## src/rtl/anubis_pkg.sv

```systemverilog
// Shared constants and FSM encoding for the Anubis-128 round scheduler.
package anubis_pkg;

  localparam int NR_DEFAULT = 12;
  localparam int W          = 128;
  localparam int ROUND_W    = 4;

  typedef enum logic [1:0] {
    IDLE = 2'd0,
    RUN  = 2'd1,
    DONE = 2'd2
  } sched_state_e;

  // Index of the last round; the counter is ROUND_W bits so NR must not exceed 16.
  function automatic logic [ROUND_W-1:0] last_round(input int nr);
    return ROUND_W'(nr - 1);
  endfunction

endpackage

```

## src/rtl/anubis_core_sched_rr_arbiter2.sv

```systemverilog
// Two-input round-robin grant; ptr names the requester that wins a tie.
module rr_arbiter2 (
  input  logic [1:0] eligible,
  input  logic       ptr,
  output logic [1:0] gnt
);

  always_comb begin
    gnt = 2'b00;
    case (eligible)
      2'b01:   gnt = 2'b01;
      2'b10:   gnt = 2'b10;
      2'b11:   gnt = ptr ? 2'b10 : 2'b01;
      default: gnt = 2'b00;
    endcase
  end

endmodule

```

## src/rtl/anubis_core_sched.sv

```systemverilog
// Two-requester scheduler around a combinational Anubis-128 round datapath:
// owns the master keys, the working state/key registers and the round counter.
module anubis_core_sched #(
  parameter int NR = anubis_pkg::NR_DEFAULT,
  parameter int W  = 128
) (
  input  logic         clk,
  input  logic         reset,
  input  logic         key0_wr,
  input  logic [W-1:0] key0_data,
  input  logic         key1_wr,
  input  logic [W-1:0] key1_data,
  input  logic         req0_valid,
  output logic         req0_ready,
  input  logic [W-1:0] req0_data,
  input  logic         req1_valid,
  output logic         req1_ready,
  input  logic [W-1:0] req1_data,
  output logic         res0_valid,
  input  logic         res0_ready,
  output logic         res1_valid,
  input  logic         res1_ready,
  output logic [W-1:0] res_data,
  output logic [W-1:0] dp_state,
  output logic [W-1:0] dp_key,
  output logic [3:0]   dp_round,
  output logic         dp_first,
  output logic         dp_last,
  input  logic [W-1:0] dp_state_nxt,
  input  logic [W-1:0] dp_key_nxt,
  output logic         busy,
  output logic         owner
);

  import anubis_pkg::*;

  localparam logic [ROUND_W-1:0] ROUND_LAST = last_round(NR);

  sched_state_e       state_q, state_d;
  logic [ROUND_W-1:0] round_q, round_d;
  logic               owner_q, owner_d;
  logic               rr_ptr_q, rr_ptr_d;
  logic [W-1:0]       dp_state_q, dp_state_d;
  logic [W-1:0]       dp_key_q, dp_key_d;
  logic [W-1:0]       res_data_q, res_data_d;
  logic [W-1:0]       key0_q, key1_q;
  logic [1:0]         key_vld_q;

  logic [1:0]         eligible;
  logic [1:0]         gnt;

  assign eligible = {req1_valid & key_vld_q[1], req0_valid & key_vld_q[0]};

  rr_arbiter2 u_arb (
    .eligible (eligible),
    .ptr      (rr_ptr_q),
    .gnt      (gnt)
  );

  // Master keys are only sampled at grant, so a write mid-block affects the next block.
  always_ff @(posedge clk or posedge reset) begin
    if (reset) begin
      key0_q    <= '0;
      key1_q    <= '0;
      key_vld_q <= 2'b00;
    end else begin
      if (key0_wr) begin
        key0_q       <= key0_data;
        key_vld_q[0] <= 1'b1;
      end
      if (key1_wr) begin
        key1_q       <= key1_data;
        key_vld_q[1] <= 1'b1;
      end
    end
  end

  always_ff @(posedge clk or posedge reset) begin
    if (reset) begin
      state_q    <= IDLE;
      round_q    <= '0;
      owner_q    <= 1'b0;
      rr_ptr_q   <= 1'b0;
      dp_state_q <= '0;
      dp_key_q   <= '0;
      res_data_q <= '0;
    end else begin
      state_q    <= state_d;
      round_q    <= round_d;
      owner_q    <= owner_d;
      rr_ptr_q   <= rr_ptr_d;
      dp_state_q <= dp_state_d;
      dp_key_q   <= dp_key_d;
      res_data_q <= res_data_d;
    end
  end

  always_comb begin
    state_d    = state_q;
    round_d    = round_q;
    owner_d    = owner_q;
    rr_ptr_d   = rr_ptr_q;
    dp_state_d = dp_state_q;
    dp_key_d   = dp_key_q;
    res_data_d = res_data_q;
    req0_ready = 1'b0;
    req1_ready = 1'b0;
    res0_valid = 1'b0;
    res1_valid = 1'b0;

    case (state_q)
      IDLE: begin
        req0_ready = gnt[0];
        req1_ready = gnt[1];
        if (gnt != 2'b00) begin
          state_d    = RUN;
          round_d    = '0;
          owner_d    = gnt[1];
          dp_state_d = gnt[1] ? req1_data : req0_data;
          dp_key_d   = gnt[1] ? key1_q : key0_q;
        end
      end

      RUN: begin
        dp_state_d = dp_state_nxt;
        dp_key_d   = dp_key_nxt;
        if (round_q == ROUND_LAST) begin
          res_data_d = dp_state_nxt;
          round_d    = '0;
          state_d    = DONE;
        end else begin
          round_d = round_q + 1'b1;
        end
      end

      DONE: begin
        res0_valid = ~owner_q;
        res1_valid = owner_q;
        if (owner_q ? res1_ready : res0_ready) begin
          state_d  = IDLE;
          rr_ptr_d = ~owner_q;
        end
      end

      default: state_d = IDLE;
    endcase
  end

  // Round flags are qualified with RUN so idle/reset outputs stay all-zero.
  assign dp_state = dp_state_q;
  assign dp_key   = dp_key_q;
  assign dp_round = round_q;
  assign dp_first = (state_q == RUN) && (round_q == '0);
  assign dp_last  = (state_q == RUN) && (round_q == ROUND_LAST);
  assign res_data = res_data_q;
  assign busy     = (state_q != IDLE);
  assign owner    = owner_q;

endmodule
```

## config.mk

```make
export PLATFORM = asap7
export DESIGN_NAME = anubis_core_sched
export DESIGN_NICKNAME = d
export VERILOG_FILES = /design/src/rtl/anubis_pkg.sv /design/src/rtl/anubis_core_sched_rr_arbiter2.sv /design/src/rtl/anubis_core_sched.sv
export SDC_FILE = /design/constraint.sdc
export NUM_CORES = 2
export LEC_CHECK = 0
export BUFFER_PORTS_ARGS = -buffer_cell BUFx2_ASAP7_75t_R
export CAP_MARGIN = 20
export CORE_AREA = 2 2 38 38.2
export CORNER = TC
export CTS_CLUSTER_SIZE = 10
export DETAILED_ROUTE_END_ITERATION = 8
export DIE_AREA = 0 0 40 40.2
export PLACE_DENSITY_LB_ADDON = 0.08
export SLEW_MARGIN = 0
export SYNTH_ARGS = -nofsm -noshare
export SYNTH_HDL_FRONTEND = slang
export SYNTH_SLANG_ARGS = --single-unit
```

## constraint.sdc

```tcl
# times in ps, capacitances in fF
create_clock -name clk -period 3180 [get_ports clk]
set_input_delay 159 -clock clk [delete_from_list [all_inputs] [get_ports clk]]
set_output_delay 159 -clock clk [all_outputs]
set_load 10 [all_outputs]
```

==> out/results.txt <==
status: finished with violations
failing checks: max-slew violations
Worst setup EP type: output pin
gr busiest metal: M2
mapped cell area: 558 sq um
post-synthesis sequential area ratio: 44.2%
CTS tree: built
ys flop type: DFFASRHQNx1
cell area power density: 1860 nW/um^2
dpl cells: 5729
flops & latches, synth: 650
critical path peak fanout: 53
RD Place Congestion: 0.603
most numerous cell in the Yosys netlist: DFFASRHQNx1
Pins Over Slew Limit: 101
vias in the first global route: 39.6k
PostCTS Resize Cnt: 0
Die Height: 40.2 microns
via count: 47.2k
row count: 133
Hold Crit Depth: 1
maximum vdd ir drop: 0.000790 V
synth unique cells: 27
Min Hold Slack: 56.8 ps
Post-route DRC: 0
share of cells above drive strength 1: 40.6%
postcts setup bufs: 0
Via density: 8.11
Worst R2R Start: key_vld_q[1]$_DFFE_PP0P_
final worst path period need: 684 ps
ant diodes: 0
r2r setup slk: 2499 ps
first-pass GRT wire length: 29700 microns
post-route ant nets: 0
chip width: 40 microns
initial core utilization: 43.2%
setup violators final: 0
Core Area: 1290 sq um
GRT Overall Usage: 15.5%
Post-Route Skew: 10.8 ps
CP Data Arrival Time: 525 ps
top cells by area, synth: DFFASRHQNx1 44%, OA21x2 7.1%, AND3x1 6.1%
Crit. Startpoint: state_q[1]$_DFFE_PP0P_
Hold Path Sink: key_vld_q[1]$_DFFE_PP0P_
final hold vios: 0
die area: 1610 sq um
Final Cell Area: 685 sq um
I/O pins: 1172
Synth warnings: 1
worst min-delay path class: reg2reg
reg2reg path depth: 7
initial DRC count: 1360
Post-Route WL: 21800 microns
WS Path Type: reg2out
Fmax: 1460 MHz
IO buf count: 1171
crit share post-route: 21.5%
wire per inst: 3.75 microns
CP required: 3021 ps
GR Util M4: 10.6%
Detailed Place HPWL: 15800 microns
Max-cap violations: 0
asr flop ratio synth: 100%
RSZ-0062 raised after global routing: false
setup tns final: 0 ps
Root Buffer: BUFx8
total congestion overflow: 0
clk sinks: 650
Setup WS post-layout: 2496 ps
cell taking the most area after synthesis: DFFASRHQNx1
maximum clock path buffer count: 3
Nets: 6256
Crit Reg-Reg Endpoint: dp_key[91]$_DFFE_PP0P_
worst hold start: key_vld_q[1]$_DFFE_PP0P_
Final Non-Filler Cells: 5817
DR pass1 iterations: 6
Worst-Skew Late Latency: 105 ps
Critical Path Start Type: flip-flop
Leak: 488 nW
H-tree Lvls: 3
Max-Slew Margin vs Limit: -10.7%
TritonCTS buffer count: 74
Synth-to-Final Area Change: 22.8%
Post-DP Area: 657 sq um
worst slew pin tran: 354 ps
M2 usage in global routing: 31.5%
M3 usage: 28.4%
top cells by count, synth: 650 x DFFASRHQNx1, 525 x INVx1, 389 x AND3x1
CTS Hold Bufs: 0
post-synthesis average cell area: 0.142 sq um
pin count of the biggest net entering global routing: 162
Post-Synthesis Cells: 3923
Yosys top cell area share: 44.2%
dpl ws: 2439 ps
Reg clk slew, reported paths: 11 ps
## critical path: stages, from the launching register on
cell	delay [ps]
DFFASRHQNx1	84
INVx3	48
OR5x1	137
INVx4	68
BUFx2	58
## area by class of cell
cell class | count | area (sq um)
clock inverters | 6 | 1.57
inverters | 528 | 23.4
flip-flops and latches | 650 | 246
fillers | 7205 | 605
tie cells | 650 | 28.4
clock buffers | 74 | 22.4
multi-input cells | 2348 | 258
repair buffers | 1228 | 94.6
well taps | 333 | 9.71
## through the flow
stage,total power [mW],utilization (%)
floorplan,0.878,-
global placement,1.02,51.0
detailed placement,1.02,51.0
CTS,1.27,52.8
global route,1.31,53.1
finish,1.28,53.1
## routing by layer
layer | wire length [microns] | vias to the layer above
M7 | 0 | -
M4 | 3870 | 889
M2 | 6860 | 26100
M6 | 28 | 4
M3 | 9460 | 4232
M5 | 1570 | 41
M1 | - | 15900
## cells by family (layout without fill, tap and decap cells)
logic type / Yosys count / count (layout) / share of synthesized area, %
AO/OA/AOI/OAI: 1040 / 1040 / 23.4
other: 1 / 650 / 0.00784
flip-flops: 650 / 650 / 44.2
buffers and inverters: 924 / 1836 / 9.51
AND/OR/NAND/NOR: 1308 / 1308 / 22.9
## where the power goes
| part | total (mW) | switching, mW | internal [mW] | leakage, nW |
|---|---|---|---|---|
| Sequential | 0.362 | 0.0359 | 0.326 | 119 |
| Combinational | 0.659 | 0.449 | 0.210 | 333 |
| Clock | 0.254 | 0.104 | 0.151 | 36.9 |
## placed cells by master, fill, tap and decap left out, drive strengths merged
cell type  instances
OR4              128
TIEHI            650
OA21             386
AO221            129
OA211            131
NAND3            129
NOR2               2
AND4             129
AND3             389
NAND2            261
AND5               1
AOI22              1
AO21             134
DFFASRHQN        650
CKINVDC            3
AOI21            130
AND2             134
OR5                1
BUF             1302
INV              531
OAI21              1
AO31             128
OR3                3
OR2              131
## state kept, by name (all words and copies together), names as in the netlist
name	flops
dp_key	128
dp_state	128
key0_q	128
key1_q	128
res_data	128
dp_round	4
key_vld_q	2
state_q	2
owner	1
rr_ptr_q	1
## worst max-delay path by stage
stage                        endpoint  slack, ps  cells after the start
2_1_floorplan   dp_key[0]$_DFFE_PP0P_       1201                      1
3_3_place_gp   dp_key[97]$_DFFE_PP0P_       2444                      7
3_5_place_dp   dp_key[97]$_DFFE_PP0P_       2439                      7
4_1_cts                       dp_last       2490                      4
5_1_grt        dp_key[99]$_DFFE_PP0P_       2478                      7
6_report                      dp_last       2496                      4
(Power assumes the default switching activity.)
